===== src/rtl/arc4_if.sv =====
// ARC4 encryptor bus: start/ready handshake plus S, PT and CT memory ports.
// master = encryptor side (drives the memory buses), slave = environment side.
interface arc4_if #(
    parameter int unsigned KEY_BYTES = 3
);
    logic                     en;
    logic                     rdy;
    logic [8*KEY_BYTES-1:0]   key;
    logic [7:0]               s_addr;
    logic [7:0]               s_rddata;
    logic [7:0]               s_wrdata;
    logic                     s_wren;
    logic [7:0]               pt_addr;
    logic [7:0]               pt_rddata;
    logic [7:0]               ct_addr;
    logic [7:0]               ct_wrdata;
    logic                     ct_wren;

    modport master (
        input  en, key, s_rddata, pt_rddata,
        output rdy, s_addr, s_wrdata, s_wren, pt_addr, ct_addr, ct_wrdata, ct_wren
    );

    modport slave (
        output en, key, s_rddata, pt_rddata,
        input  rdy, s_addr, s_wrdata, s_wren, pt_addr, ct_addr, ct_wrdata, ct_wren
    );
endinterface


===== src/rtl/arc4_encrypt.sv =====
// ARC4 encryptor: S-box init, key schedule and keystream generation over an external
// 256x8 S memory; reads a length-prefixed plaintext and writes a length-prefixed ciphertext.
// All memories have one cycle of synchronous read latency, so every read uses an
// "address presented" state followed by a "data valid" state.
module arc4_encrypt #(
    parameter int unsigned KEY_BYTES = 3
) (
    input logic    clk,
    input logic    rst_n,
    arc4_if.master bus
);

    typedef enum logic [4:0] {
        StIdle,
        StInit,
        StKsaRdI,
        StKsaLatI,
        StKsaRdJ,
        StKsaLatJ,
        StKsaWrI,
        StKsaWrJ,
        StLenRd,
        StLenLat,
        StLenWr,
        StPrgaRdI,
        StPrgaLatI,
        StPrgaRdJ,
        StPrgaLatJ,
        StPrgaWrI,
        StPrgaWrJ,
        StPrgaRdP,
        StPrgaLatP,
        StPrgaWrCt,
        StDone
    } state_e;

    state_e                 state_q;
    logic [8*KEY_BYTES-1:0] key_q;
    logic [7:0]             kidx_q;
    logic [8:0]             cnt_q;   // 9 bits so INIT can count to 256 without aliasing
    logic [7:0]             i_q;
    logic [7:0]             j_q;
    logic [7:0]             si_q;
    logic [7:0]             sj_q;
    logic [7:0]             len_q;
    logic [7:0]             pt_q;

    logic                   rdy_q;
    logic [7:0]             s_addr_q;
    logic [7:0]             s_wrdata_q;
    logic                   s_wren_q;
    logic [7:0]             pt_addr_q;
    logic [7:0]             ct_addr_q;
    logic [7:0]             ct_wrdata_q;
    logic                   ct_wren_q;

    logic [7:0]             key_byte;
    logic [7:0]             kidx_next;
    logic [7:0]             j_ksa;
    logic [7:0]             j_prga;
    logic [7:0]             pad_addr;

    // Key byte for the current KSA step; byte 0 is the most significant byte of the key.
    always_comb begin
        key_byte = 8'h00;
        for (int unsigned n = 0; n < KEY_BYTES; n++) begin
            if (kidx_q == 8'(n)) key_byte = key_q[8*(KEY_BYTES-1-n) +: 8];
        end
        kidx_next = (kidx_q == 8'(KEY_BYTES - 1)) ? 8'h00 : kidx_q + 8'd1;
    end

    // Index arithmetic, all mod 256.
    always_comb begin
        j_ksa    = j_q + bus.s_rddata + key_byte;
        j_prga   = j_q + bus.s_rddata;
        pad_addr = si_q + sj_q;
    end

    assign bus.rdy       = rdy_q;
    assign bus.s_addr    = s_addr_q;
    assign bus.s_wrdata  = s_wrdata_q;
    assign bus.s_wren    = s_wren_q;
    assign bus.pt_addr   = pt_addr_q;
    assign bus.ct_addr   = ct_addr_q;
    assign bus.ct_wrdata = ct_wrdata_q;
    assign bus.ct_wren   = ct_wren_q;

    // Main sequencer: every output is registered and set for the state being entered.
    always_ff @(posedge clk or negedge rst_n) begin
        if (!rst_n) begin
            state_q     <= StIdle;
            key_q       <= '0;
            kidx_q      <= 8'h00;
            cnt_q       <= 9'd0;
            i_q         <= 8'h00;
            j_q         <= 8'h00;
            si_q        <= 8'h00;
            sj_q        <= 8'h00;
            len_q       <= 8'h00;
            pt_q        <= 8'h00;
            rdy_q       <= 1'b1;
            s_addr_q    <= 8'h00;
            s_wrdata_q  <= 8'h00;
            s_wren_q    <= 1'b0;
            pt_addr_q   <= 8'h00;
            ct_addr_q   <= 8'h00;
            ct_wrdata_q <= 8'h00;
            ct_wren_q   <= 1'b0;
        end else begin
            unique case (state_q)
                StIdle: begin
                    if (bus.en) begin
                        key_q      <= bus.key;
                        rdy_q      <= 1'b0;
                        s_addr_q   <= 8'h00;
                        s_wrdata_q <= 8'h00;
                        s_wren_q   <= 1'b1;
                        ct_wren_q  <= 1'b0;
                        cnt_q      <= 9'd1;
                        state_q    <= StInit;
                    end
                end
                StInit: begin
                    if (cnt_q == 9'd256) begin
                        s_wren_q <= 1'b0;
                        s_addr_q <= 8'h00;
                        i_q      <= 8'h00;
                        j_q      <= 8'h00;
                        kidx_q   <= 8'h00;
                        cnt_q    <= 9'd0;
                        state_q  <= StKsaRdI;
                    end else begin
                        s_addr_q   <= cnt_q[7:0];
                        s_wrdata_q <= cnt_q[7:0];
                        cnt_q      <= cnt_q + 9'd1;
                    end
                end
                StKsaRdI: state_q <= StKsaLatI;
                StKsaLatI: begin
                    si_q     <= bus.s_rddata;
                    j_q      <= j_ksa;
                    s_addr_q <= j_ksa;
                    kidx_q   <= kidx_next;
                    state_q  <= StKsaRdJ;
                end
                StKsaRdJ: state_q <= StKsaLatJ;
                StKsaLatJ: begin
                    // Swap values come from registers; S is never re-read mid-swap.
                    sj_q       <= bus.s_rddata;
                    s_addr_q   <= i_q;
                    s_wrdata_q <= bus.s_rddata;
                    s_wren_q   <= 1'b1;
                    state_q    <= StKsaWrI;
                end
                StKsaWrI: begin
                    s_addr_q   <= j_q;
                    s_wrdata_q <= si_q;
                    state_q    <= StKsaWrJ;
                end
                StKsaWrJ: begin
                    s_wren_q <= 1'b0;
                    if (cnt_q == 9'd255) begin
                        pt_addr_q <= 8'h00;
                        state_q   <= StLenRd;
                    end else begin
                        cnt_q    <= cnt_q + 9'd1;
                        i_q      <= i_q + 8'd1;
                        s_addr_q <= i_q + 8'd1;
                        state_q  <= StKsaRdI;
                    end
                end
                StLenRd: state_q <= StLenLat;
                StLenLat: begin
                    len_q       <= bus.pt_rddata;
                    ct_addr_q   <= 8'h00;
                    ct_wrdata_q <= bus.pt_rddata;
                    ct_wren_q   <= 1'b1;
                    state_q     <= StLenWr;
                end
                StLenWr: begin
                    ct_wren_q <= 1'b0;
                    i_q       <= 8'd1;
                    j_q       <= 8'h00;
                    cnt_q     <= 9'd1;
                    if (len_q == 8'h00) begin
                        state_q <= StDone;
                    end else begin
                        s_addr_q  <= 8'd1;
                        pt_addr_q <= 8'd1;
                        state_q   <= StPrgaRdI;
                    end
                end
                StPrgaRdI: state_q <= StPrgaLatI;
                StPrgaLatI: begin
                    si_q     <= bus.s_rddata;
                    j_q      <= j_prga;
                    s_addr_q <= j_prga;
                    pt_q     <= bus.pt_rddata;
                    state_q  <= StPrgaRdJ;
                end
                StPrgaRdJ: state_q <= StPrgaLatJ;
                StPrgaLatJ: begin
                    sj_q       <= bus.s_rddata;
                    s_addr_q   <= i_q;
                    s_wrdata_q <= bus.s_rddata;
                    s_wren_q   <= 1'b1;
                    state_q    <= StPrgaWrI;
                end
                StPrgaWrI: begin
                    s_addr_q   <= j_q;
                    s_wrdata_q <= si_q;
                    state_q    <= StPrgaWrJ;
                end
                StPrgaWrJ: begin
                    // Pad read is issued only after both swap writes, so it sees post-swap S.
                    s_wren_q <= 1'b0;
                    s_addr_q <= pad_addr;
                    state_q  <= StPrgaRdP;
                end
                StPrgaRdP: state_q <= StPrgaLatP;
                StPrgaLatP: begin
                    ct_addr_q   <= cnt_q[7:0];
                    ct_wrdata_q <= bus.s_rddata ^ pt_q;
                    ct_wren_q   <= 1'b1;
                    state_q     <= StPrgaWrCt;
                end
                StPrgaWrCt: begin
                    ct_wren_q <= 1'b0;
                    if (cnt_q[7:0] == len_q) begin
                        state_q <= StDone;
                    end else begin
                        cnt_q     <= cnt_q + 9'd1;
                        i_q       <= i_q + 8'd1;
                        s_addr_q  <= i_q + 8'd1;
                        pt_addr_q <= cnt_q[7:0] + 8'd1;
                        state_q   <= StPrgaRdI;
                    end
                end
                StDone: begin
                    s_wren_q  <= 1'b0;
                    ct_wren_q <= 1'b0;
                    rdy_q     <= 1'b1;
                    state_q   <= StIdle;
                end
                default: state_q <= StIdle;
            endcase
        end
    end

endmodule

===== src/flat_wrapper.sv =====
// flat-port wrapper written by rule: the top's interface ports become plain ports
module arc4_encrypt_flat 
#(
    parameter int unsigned KEY_BYTES = 3
)
  (clk, rst_n, bus_en, bus_key, bus_s_rddata, bus_pt_rddata, bus_rdy, bus_s_addr, bus_s_wrdata, bus_s_wren, bus_pt_addr, bus_ct_addr, bus_ct_wrdata, bus_ct_wren);
  arc4_if #(.KEY_BYTES(KEY_BYTES)) bus_i ();
  input logic clk;
  input logic rst_n;
  input wire logic [$bits(bus_i.en)-1:0] bus_en;
  input wire logic [$bits(bus_i.key)-1:0] bus_key;
  input wire logic [$bits(bus_i.s_rddata)-1:0] bus_s_rddata;
  input wire logic [$bits(bus_i.pt_rddata)-1:0] bus_pt_rddata;
  output wire logic [$bits(bus_i.rdy)-1:0] bus_rdy;
  output wire logic [$bits(bus_i.s_addr)-1:0] bus_s_addr;
  output wire logic [$bits(bus_i.s_wrdata)-1:0] bus_s_wrdata;
  output wire logic [$bits(bus_i.s_wren)-1:0] bus_s_wren;
  output wire logic [$bits(bus_i.pt_addr)-1:0] bus_pt_addr;
  output wire logic [$bits(bus_i.ct_addr)-1:0] bus_ct_addr;
  output wire logic [$bits(bus_i.ct_wrdata)-1:0] bus_ct_wrdata;
  output wire logic [$bits(bus_i.ct_wren)-1:0] bus_ct_wren;
  assign bus_i.en = bus_en;
  assign bus_i.key = bus_key;
  assign bus_i.s_rddata = bus_s_rddata;
  assign bus_i.pt_rddata = bus_pt_rddata;
  assign bus_rdy = bus_i.rdy;
  assign bus_s_addr = bus_i.s_addr;
  assign bus_s_wrdata = bus_i.s_wrdata;
  assign bus_s_wren = bus_i.s_wren;
  assign bus_pt_addr = bus_i.pt_addr;
  assign bus_ct_addr = bus_i.ct_addr;
  assign bus_ct_wrdata = bus_i.ct_wrdata;
  assign bus_ct_wren = bus_i.ct_wren;
  arc4_encrypt #(.KEY_BYTES(KEY_BYTES)) u_core (.clk(clk), .rst_n(rst_n), .bus(bus_i));
endmodule

===== config.mk =====
export PLATFORM = ihp-sg13g2
export DESIGN_NAME = arc4_encrypt_flat
export DESIGN_NICKNAME = d
export VERILOG_FILES = /design/src/rtl/arc4_if.sv /design/src/rtl/arc4_encrypt.sv /design/src/flat_wrapper.sv
export SDC_FILE = /design/constraint.sdc
export NUM_CORES = 1
export LEC_CHECK = 0
export BUFFER_PORTS_ARGS = -buffer_cell sg13g2_buf_4
export CAP_MARGIN = 20
export CORE_UTILIZATION = 33
export DETAILED_ROUTE_END_ITERATION = 10
export HOLD_SLACK_MARGIN = 0.02
export PLACE_DENSITY = 0.61
export RECOVER_POWER = 50
export SYNTH_ARGS = -nofsm -noshare
export SYNTH_HDL_FRONTEND = slang
export SYNTH_SLANG_ARGS = --single-unit
export TNS_END_PERCENT = 30

===== constraint.sdc =====
create_clock -name clk -period 4.9 [get_ports clk]
set_input_delay 0.735 -clock clk [delete_from_list [all_inputs] [get_ports clk]]
set_output_delay 0.735 -clock clk [all_outputs]
set_load 0.03 [all_outputs]

==> metrics.cfg, run 1 <==
[cts]
htree_levels = 5
cts_tree = built
path_clk_slew_ns = 0.02
cts_hold_buf = 0
cts.sink_count = 137
cts_resized = 0
clock-root-buffer = buf_8
cts_buffer_depth = 3
cts_setup_buffers = 0
cts_made_buffers = 49
clk_latency_ns = 0.38

[floorplan]
initial_utilization = 0.3383
fp.coreArea_mm2 = 0.04582
ios = 86
die_x_um = 251.8
nWellTaps = 0
rows = 56
die-area_mm2 = 0.06338
die_h_um = 251.8

[power_and_ir_drop]
clkPwrFrac = 0.395
switching_power_w = 0.0007591
p_int_w = 0.002770
switching_share = 0.2150
power.density_mw_per_mm2 = 197.8
seqPwrFrac = 0.469
vdd_drop_max_mv = 2.451
power_frac_comb = 0.136
leakagePower_nw = 1854
total_power_w = 0.003531

[drt]
vias = 7225
first_iter_violations = 462
ant_nets = 0
wl_per_cell_um = 29.98
drc = 0
drt_pass1_iterations = 4
wl_mm = 33.04
via_per_inst = 6.556

[place]
portBuffers = 85
gp_congestion = 0.4671
post-place-cells = 1044
dp_hpwl_mm = 25.71

[setup_path]
critPathLaunch = u_core.state_q[2]
crit_path_start_kind = flop
crit_type = flop to flop
worstPathMaxFanout = 8
reg2reg_from = u_core.state_q[2]
required_ns = 5.14
arrival_ns = 2.55
cp-end-kind = flop

[status]
status = complete, but fails checks
violations = fanout limit

[sta]
slew_headroom = 0.7247
tightestPinTransition_ns = 0.6904
finalCriticalPeriod_ns = 2.305
slew_violations = 0
hold_viol_final = 0
fmax_mhz = 433.9
fin_tns_setup_ns = 0
rsz0062_at_grt = no
drv_fanout = 1
fin_crit_sh = 0.4704
fin_skew_ns = 0.02040
setup_violations = 0

[grt]
grt_max_degree = 17
grt_antenna_before_repair = 0
grt-ovfl-total = 0
grt_pass1_vias = 7448
grt_first_pass_wirelength_mm = 51.39
grtUsageTotal = 0.06981

[final_layout]
post-route-util = 0.3895
register_area_mm2 = 0.006711
drive_gt1_frac = 0.1162
layout.nets = 1138
n_antenna_cell = 0
final_cells = 1102
syn2layout_area_growth_pct = 15.13
multi_input_area_mm2 = 0.007686
fillers = 2871

[logic_synthesis]
syn_avg_cell_area_um2 = 15.89
ys_types = 38
synth-seq-cells = 137
synth_area_mm2 = 0.01550
synth_seq_area_share = 0.4329
syn-instance-count = 976
synth_warnings = 1
syn_nets = 1019

[hold_path]
hp-start = u_core.bus.s_addr[2]
hold_path.class = flop to flop

[run]
maxCapViolations = 0

## through the flow
| step | hold slack [ns] | area (um^2) | setup WS, ns |
|---|---|---|---|
| final | 0.2833 | 17850 | 2.595 |
| after global routing | 0.3025 | 17850 | 2.381 |
| after CTS | 0.2874 | 17980 | 2.651 |
| after detailed placement | 0.2778 | 16430 | 2.340 |
| after global placement | 0.2782 | 16430 | 2.354 |
| after floorplan | 0.2712 | 15500 | 2.715 |
## layout make-up
| type | count | share of cell area |
|---|---|---|
| Clock buffer | 49 | 0.08427 |
| Clock inverter | 9 | 0.002744 |
| Inverter | 40 | 0.01250 |
| Multi-Input combinational cell | 703 | 0.4306 |
| Sequential cell | 137 | 0.3760 |
| Timing Repair Buffer | 164 | 0.09392 |
## logic make-up after synthesis
group	Yosys count	share of synthesized area
buffers and inverters	136	0.07139
xor gates and xnor gates	55	0.05150
DFF	137	0.4329
muxes	80	0.09375
and+or+nand+nor	332	0.1945
AOI/OAI and AO/OA	236	0.1559
## synth_stat cells
library cell	number	area share
or2_1	15	0.0088
nor4_2	3	0.0042
inv_4	1	0.00070
nand2b_1	23	0.013
buf_8	2	0.0030
xnor2_1	41	0.038
a221oi_1	18	0.017
dfrbpq_1	137	0.43
nor2b_2	1	0.00082
buf_4	5	0.0047
buf_2	23	0.013
nand4_1	7	0.0049
or3_2	1	0.00094
and2_1	24	0.014
xor2_1	14	0.013
and3_1	14	0.011
nor2_1	69	0.032
or4_2	2	0.0021
nand2_1	66	0.031
and4_1	7	0.0066
nor3_1	28	0.016
nor2b_1	15	0.0088
inv_1	39	0.014
a22oi_1	39	0.027
nor4_1	10	0.0070
and4_2	1	0.0011
buf_1	64	0.030
a21o_1	27	0.022
o21ai_1	92	0.054
mux2_2	1	0.0013
mux2_1	79	0.092
buf_16	2	0.0059
or4_1	1	0.00094
a21o_2	2	0.0019
nand3_1	30	0.018
or3_1	6	0.0049
a21oi_1	58	0.034
nand3b_1	9	0.0074
## cell usage in the layout, fill, tap and decap left out, types with 2 or more instances in the layout
cell	n
nand3_1	30
nor4_1	10
nor4_2	3
nand4_1	7
dfrbpq_1	137
a21oi_1	58
a21o_2	2
mux2_1	79
buf_8	33
buf_16	16
xnor2_1	41
or3_1	6
nor2_1	69
or2_1	15
a22oi_1	39
and3_1	14
a221oi_1	18
buf_1	97
xor2_1	14
o21ai_1	92
buf_4	67
nand2b_1	23
nor2b_1	15
and4_1	7
nand2_1	66
inv_1	48
or4_2	2
nor3_1	28
nand3b_1	9
and2_1	24
a21o_1	27
## worst max-delay path, cell delays in order, from the launching register on
cell and delay [ns]:
dfrbpq_1 0.19, buf_1 0.15, buf_1 0.17, nor2_1 0.17, nand4_1 0.53, nor2_1 0.14
nor2_1 0.16, and3_1 0.23, and4_1 0.15, and4_1 0.11, a21o_1 0.12, a21oi_1 0.05
## state kept, by name, summed over array words and instances (netlist names)
signal and count:
u_core.key_q 24, u_core.cnt_q 9, u_core.bus.ct_addr 8, u_core.bus.ct_wrdata 8, u_core.bus.pt_addr 8, u_core.bus.s_addr 8
u_core.bus.s_wrdata 8, u_core.i_q 8, u_core.j_q 8, u_core.kidx_q 8, u_core.len_q 8, u_core.pt_q 8
u_core.si_q 8, u_core.sj_q 8, u_core.state_q 5, u_core.bus.ct_wren 1, u_core.bus.rdy 1, u_core.bus.s_wren 1
## path summary, 6_finish.rpt
path,endpoint,depth (start not counted),slack (ns)
max,u_core.bus.s_addr[6],11,2.60
min,u_core.bus.s_addr[2],2,0.28
max reg2reg,u_core.bus.s_addr[6],11,2.60
min reg2reg,u_core.bus.s_addr[2],2,0.28
max in group asynchronous,u_core.key_q[21],4,3.37
min in group asynchronous,u_core.len_q[0],1,0.72
## routing by layer
metal | wire (um) | vias to the layer above | track usage
Metal5 | 38 | - | 0
Metal4 | 666 | 4 | 0
Metal3 | 14690 | 132 | 0.1129
Metal2 | 17650 | 3337 | 0.1719
Metal1 | - | 3752 | -
## power by group through the flow
stage          registers (W)  clock network (W)  logic [W]
2_1_floorplan        0.00166                  0   0.000357
3_3_place_gp         0.00167                  0   0.000488
3_5_place_dp         0.00167                  0   0.000498
4_1_cts              0.00166            0.00140   0.000501
5_1_grt              0.00167            0.00147   0.000528
6_report             0.00166            0.00139   0.000480
Note: power is estimated with default switching activity, not from simulation.
==> run 2, diff against run 1 <==
==> constraint.sdc (replaced) <==
create_clock -name clk -period 2.2 [get_ports clk]
set_input_delay 0.33 -clock clk [delete_from_list [all_inputs] [get_ports clk]]
set_output_delay 0.33 -clock clk [all_outputs]
set_load 0.03 [all_outputs]
==> run 2 against run 1 <==
The flow still finishes with violations (fanout limit); flip-flop and latch count unchanged; sequential power rose by 120%; clock power grew 120%; core utilization grew 0.30 points; non-clock buffer count is 21 higher; critical endpoint is now u_core.bus.s_addr[7]; routed wire length rose by 1.4%; sequential share of layout area fell by 0.28 points; clock-buffer cell count unchanged; global-route usage up 0.097 points; largest power group unchanged; clock skew is 0.0016 ns lower.
==> metrics.cfg, run 2 (synthesis gave the netlist of run 1 again) <==
[run]
maxCapViolations = 0  ; unchanged

[cts]
htree_levels = 5  ; unchanged
path_clk_slew_ns = 0.03  ; about the same
cts_buffer_depth = 3  ; unchanged
cts_resized = 0  ; unchanged
cts_made_buffers = 49  ; unchanged
clock-root-buffer = buf_8
cts.sink_count = 137  ; unchanged
cts_setup_buffers = 0  ; unchanged
cts_tree = built
clk_latency_ns = 0.38  ; about the same
cts_hold_buf = 0  ; unchanged

[setup_path]
path_cells = nor2b_2, a22oi_1, o21ai_1, a21o_2, nand3_1, a221oi_1, a21o_2, a221oi_1, nor4_2
critPathSlowestCell = a221oi_1
arrival_ns = 2.21  ; -0.34 ns
crit_buf_inv = 0  ; -2
max_stage_delay_ns = 0.26  ; -0.27 ns
required_ns = 2.43  ; -2.71 ns
reg2reg_from = u_core.kidx_q[0]
worstPathMaxFanout = 8  ; unchanged
r2r_slack_ns = 0.21  ; -2.38 ns
crit_type = flop to flop
crit_path_start_kind = flop
r2r_cells = 9  ; -2
cp-end-kind = flop
path_delay_family = compound AO/OA/AOI/OAI gates
reg2reg_to = u_core.bus.s_addr[7]

[floorplan]
ios = 86  ; unchanged
fp.coreArea_mm2 = 0.04582  ; unchanged
initial_utilization = 0.3383  ; unchanged
die_x_um = 251.8  ; unchanged
die-area_mm2 = 0.06338  ; unchanged
rows = 56  ; unchanged
die_h_um = 251.8  ; unchanged
nWellTaps = 0  ; unchanged

[grt]
grt_max_degree = 17  ; unchanged
grtUsageTotal = 0.07079  ; +0.0009747
grt_antenna_before_repair = 0  ; unchanged
grt_first_pass_wirelength_mm = 51.90  ; +0.99%
grt_pass1_vias = 7537  ; +1.2%
grt-ovfl-total = 0  ; unchanged

[sta]
fmax_mhz = 503.8  ; +16%
rsz0062_at_grt = no
fin_crit_sh = 0.9023  ; +0.4319
fin_tns_setup_ns = 0  ; unchanged
finalCriticalPeriod_ns = 1.985  ; -0.3197 ns
fin_skew_ns = 0.01880  ; -0.001604 ns
hold_viol_final = 0  ; unchanged
drv_fanout = 1  ; unchanged
worst_hold_slack_ns = 0.1542  ; -0.1292 ns
setup_violations = 0  ; unchanged
tightestPinTransition_ns = 0.6770  ; -0.01338 ns
slew_violations = 0  ; unchanged
slew_headroom = 0.7300  ; +0.005336

[final_layout]
top_register = u_core.key_q
final_cell_mix = 137 x dfrbpq_1, 115 x buf_1, 92 x o21ai_1, 79 x mux2_1, 69 x nor2_1
top_regs = u_core.key_q x24, u_core.cnt_q x9
fillers = 2878  ; +0.24%
drive_gt1_frac = 0.1167  ; +0.0004994
n_antenna_cell = 0  ; unchanged
layout.nets = 1159  ; +1.8%
layout_commonest_cell = dfrbpq_1
largest_reg_flops = 24  ; unchanged
syn2layout_area_growth_pct = 16.01

[hold_path]
whs_path_depth = 2  ; unchanged
hold_end = u_core.pt_q[0]
hold_path.class = input pin to flop
hp-start = bus_pt_rddata[0]

[drt]
ant_nets = 0  ; unchanged
first_iter_violations = 457  ; -1.1%
vias = 7404  ; +2.5%
drt_pass1_iterations = 4  ; unchanged
wl_per_cell_um = 29.82  ; -0.53%
via_per_inst = 6.593  ; +0.56%
wl_mm = 33.49  ; +1.4%
drc = 0  ; unchanged

[place]
dp_hpwl_mm = 26.31  ; +2.3%
gp_congestion = 0.4763  ; +2.0%
portBuffers = 85  ; unchanged

[status]
violations = fanout limit
status = complete, but fails checks

[power_and_ir_drop]
power.density_mw_per_mm2 = 437.9  ; +120%
vdd_drop_max_mv = 8.318  ; +240%
leakagePower_nw = 1846  ; -0.44%

run 2: cell types whose count changed in the layout (fill, tap and decap cells not counted), sizes merged:
cell / delta
buf: +21
run 2: power breakdown:
group	total (W)	switching (W)	internal, W
Clock	0.00310	0.000933	0.00217
Combinational	0.00108	0.000628	0.000450
Sequential	0.00370	0.000140	0.00356
run 2: metal layers:
layer,up-vias,track usage,routed length [um]
Metal5,-,0,0
Metal4,0,0.001439,852
Metal3,149,0.1129,14860
Metal2,3467,0.1748,17780
Metal1,3788,-,-
run 2: worst max path at each step:
stage / from / end / depth (start not counted)
finish: u_core.kidx_q[0] / u_core.bus.s_addr[7] / 9
global route: u_core.cnt_q[1] / u_core.bus.s_addr[6] / 9
CTS: u_core.kidx_q[0] / u_core.bus.s_addr[7] / 9
detailed placement: bus_s_rddata[0] / u_core.bus.s_addr[7] / 11
global placement: bus_s_rddata[2] / u_core.j_q[7] / 11
floorplan: bus_s_rddata[6] / u_core.bus.s_addr[7] / 10
run 2: layout make-up:
class	instances	area, um^2	area share
flip-flops and latches	137	6711	0.3731
multi-input cells	703	7686	0.4273
repair buffers	185	1813	0.1008
clock inverters	9	48.99	0.002724
inverters	40	223.2	0.01241
clock buffers	49	1504	0.08363
run 2: metrics by stage:
| stage | instance area (um^2) | worst slack (ns) | total power, W | instances | utilization |
|---|---|---|---|---|---|
| after floorplan | 15500 | 0.4196 | 0.004496 | 976 | - |
| after global placement | 16600 | 0.2224 | 0.004826 | 1065 | 0.3622 |
| after detailed placement | 16600 | 0.1842 | 0.004839 | 1065 | 0.3622 |
| after CTS | 18150 | 0.2304 | 0.007937 | 1123 | 0.3961 |
| after global routing | 17990 | 0.05798 | 0.008143 | 1123 | 0.3925 |
| final | 17990 | 0.2149 | 0.007877 | 1123 | 0.3925 |
==> run 3, diff against run 2 <==
--- a/config.mk
+++ b/config.mk
@@ -10,9 +10,9 @@
 export CORE_UTILIZATION = 33
 export DETAILED_ROUTE_END_ITERATION = 10
 export HOLD_SLACK_MARGIN = 0.02
-export PLACE_DENSITY = 0.61
+export PLACE_DENSITY = 0.54
 export RECOVER_POWER = 50
 export SYNTH_ARGS = -nofsm -noshare
 export SYNTH_HDL_FRONTEND = slang
 export SYNTH_SLANG_ARGS = --single-unit
-export TNS_END_PERCENT = 30
+export TNS_END_PERCENT = 50
==> run 3 against run 2 <==
The run still ends with fanout limit unresolved; worst setup slack got worse by 0.021 ns; worst hold slack worse by 0.0048 ns; total power increased by 0.38%; clock skew shrank 0.013 ns; combinational power hardly changed; core utilization about the same; clock power barely moved; global-route usage increased by 0.17 points; non-clock buffer count rose by 2; sequential power barely moved; routed wire length grew 3.4%; final cell count increased by 0.18%; largest cell class unchanged; highest routed layer is now Metal5.
==> metrics.cfg, run 3 (synthesis gave the netlist of run 1 again) <==
[drt]
drc = 0  ; unchanged
ant_nets = 0  ; unchanged
wl_per_cell_um = 30.79  ; +3.2%
via_per_inst = 6.499  ; -1.4%
wl_mm = 34.64  ; +3.4%
drt_pass1_iterations = 4  ; unchanged
vias = 7311  ; -1.3%
first_iter_violations = 435  ; -4.8%

[sta]
fin_ws_ns = 0.1935  ; -0.02141 ns
slew_violations = 0  ; unchanged
rsz0062_at_grt = no
fin_crit_sh = 0.9120  ; +0.009731
fmax_mhz = 498.4  ; -1.1%
fin_skew_ns = 0.006034  ; -0.01277 ns
slew_headroom = 0.8100  ; +0.08002
hold_viol_final = 0  ; unchanged
setup_violations = 0  ; unchanged
finalCriticalPeriod_ns = 2.006  ; +0.02141 ns
fin_tns_setup_ns = 0  ; unchanged
tightestPinTransition_ns = 0.4764  ; -0.2007 ns
drv_fanout = 1  ; unchanged

[grt]
grt_first_pass_wirelength_mm = 53.32  ; +2.7%
grt_antenna_before_repair = 0  ; unchanged
grt-ovfl-total = 0  ; unchanged
grt_max_degree = 17  ; unchanged
grt_pass1_vias = 7674  ; +1.8%
grtUsageTotal = 0.07251  ; +0.001721

[final_layout]
top_register = u_core.key_q
drive_gt1_frac = 0.1138  ; -0.002874
top_regs = u_core.key_q x24, u_core.cnt_q x9
post-route-util = 0.3928  ; about the same
stdcell_area_mm2 = 0.01800  ; about the same
final_cell_mix = 137 x dfrbpq_1, 120 x buf_1, 92 x o21ai_1, 79 x mux2_1, 69 x nor2_1
n_antenna_cell = 0  ; unchanged
layout_commonest_cell = dfrbpq_1
syn2layout_area_growth_pct = 16.10  ; about the same
largest_reg_flops = 24  ; unchanged
layout.nets = 1161  ; +0.17%

[place]
pre_cts_slack_ns = 0.2049  ; +0.02068 ns
placed_cell_area_mm2 = 0.01661  ; about the same
portBuffers = 85  ; unchanged
dp_hpwl_mm = 27.09  ; +3.0%
gp_congestion = 0.4733  ; -0.63%

[setup_path]
arrival_ns = 2.24  ; +0.03 ns
cp-end-kind = flop
crit_path_start_kind = flop
required_ns = 2.44  ; about the same
worstPathMaxFanout = 8  ; unchanged
crit_type = flop to flop
r2r_slack_ns = 0.19  ; -0.02 ns

[status]
violations = fanout limit
status = complete, but fails checks

[cts]
cts_buffer_depth = 3  ; unchanged
cts_hold_buf = 0  ; unchanged
cts.sink_count = 137  ; unchanged
htree_levels = 5  ; unchanged
cts_setup_buffers = 0  ; unchanged
path_clk_slew_ns = 0.03  ; about the same
cts_made_buffers = 49  ; unchanged
cts_resized = 0  ; unchanged
cts_tree = built
clk_latency_ns = 0.37  ; about the same
clock-root-buffer = buf_8

[floorplan]
fp.coreArea_mm2 = 0.04582  ; unchanged
die_h_um = 251.8  ; unchanged
ios = 86  ; unchanged
die-area_mm2 = 0.06338  ; unchanged
rows = 56  ; unchanged
initial_utilization = 0.3383  ; unchanged
nWellTaps = 0  ; unchanged
die_x_um = 251.8  ; unchanged

[power_and_ir_drop]
total_power_w = 0.007907  ; +0.38%
leakagePower_nw = 1840  ; -0.29%
power.density_mw_per_mm2 = 439.2  ; +0.29%
vdd_drop_max_mv = 8.795  ; +5.7%

[run]
maxCapViolations = 0  ; unchanged

[hold_path]
hold_path.class = input pin to flop

## run 3: stage by stage
step	hold slack, ns	cells
after floorplan	0.2712	976
after global placement	0.2821	1067
after detailed placement	0.2816	1067
after CTS	0.1282	1125
after global routing	0.1081	1125
final	0.1494	1125
## run 3: worst paths after layout
check	from	to	cells past startpoint
min in group asynchronous	rst_n	u_core.bus.ct_wrdata[6]	1
hold / removal	bus_key[21]	u_core.key_q[21]	2
hold reg to reg	u_core.bus.s_addr[2]	u_core.bus.s_addr[2]	2
max in group asynchronous	rst_n	u_core.kidx_q[6]	4
setup reg to reg	u_core.kidx_q[0]	u_core.bus.s_addr[7]	9
setup / recovery	u_core.kidx_q[0]	u_core.bus.s_addr[7]	9
## run 3: final cells by class
| type | count | area [um^2] |
|---|---|---|
| Timing Repair Buffer | 187 | 1827 |
| Inverter | 40 | 223.2 |
| Clock buffer | 49 | 1504 |
| Sequential cell | 137 | 6711 |
| Multi-Input combinational cell | 703 | 7686 |
| Fill cell | 2884 | 27820 |
| Clock inverter | 9 | 48.99 |
## run 3: per-layer routing
layer | track usage | up-vias | wire length (um)
Metal1 | - | 3789 | -
Metal2 | 0.1731 | 3406 | 18180
Metal4 | 0.0002741 | 3 | 524
Metal3 | 0.1214 | 113 | 15900
Metal5 | 0 | - | 32
## run 3: worst max-delay path, cell delays in order (launching register included)
cell,delay (ns)
dfrbpq_1,0.25
nor2b_2,0.25
a22oi_1,0.18
o21ai_1,0.21
a21o_2,0.17
nand3_1,0.16
a221oi_1,0.25
a21o_2,0.18
a221oi_1,0.09
nor4_2,0.14
## run 3: power by group
part | internal, W | switching [W]
Clock | 0.00217 | 0.000944
Sequential | 0.00356 | 0.000138
Combinational | 0.000467 | 0.000632
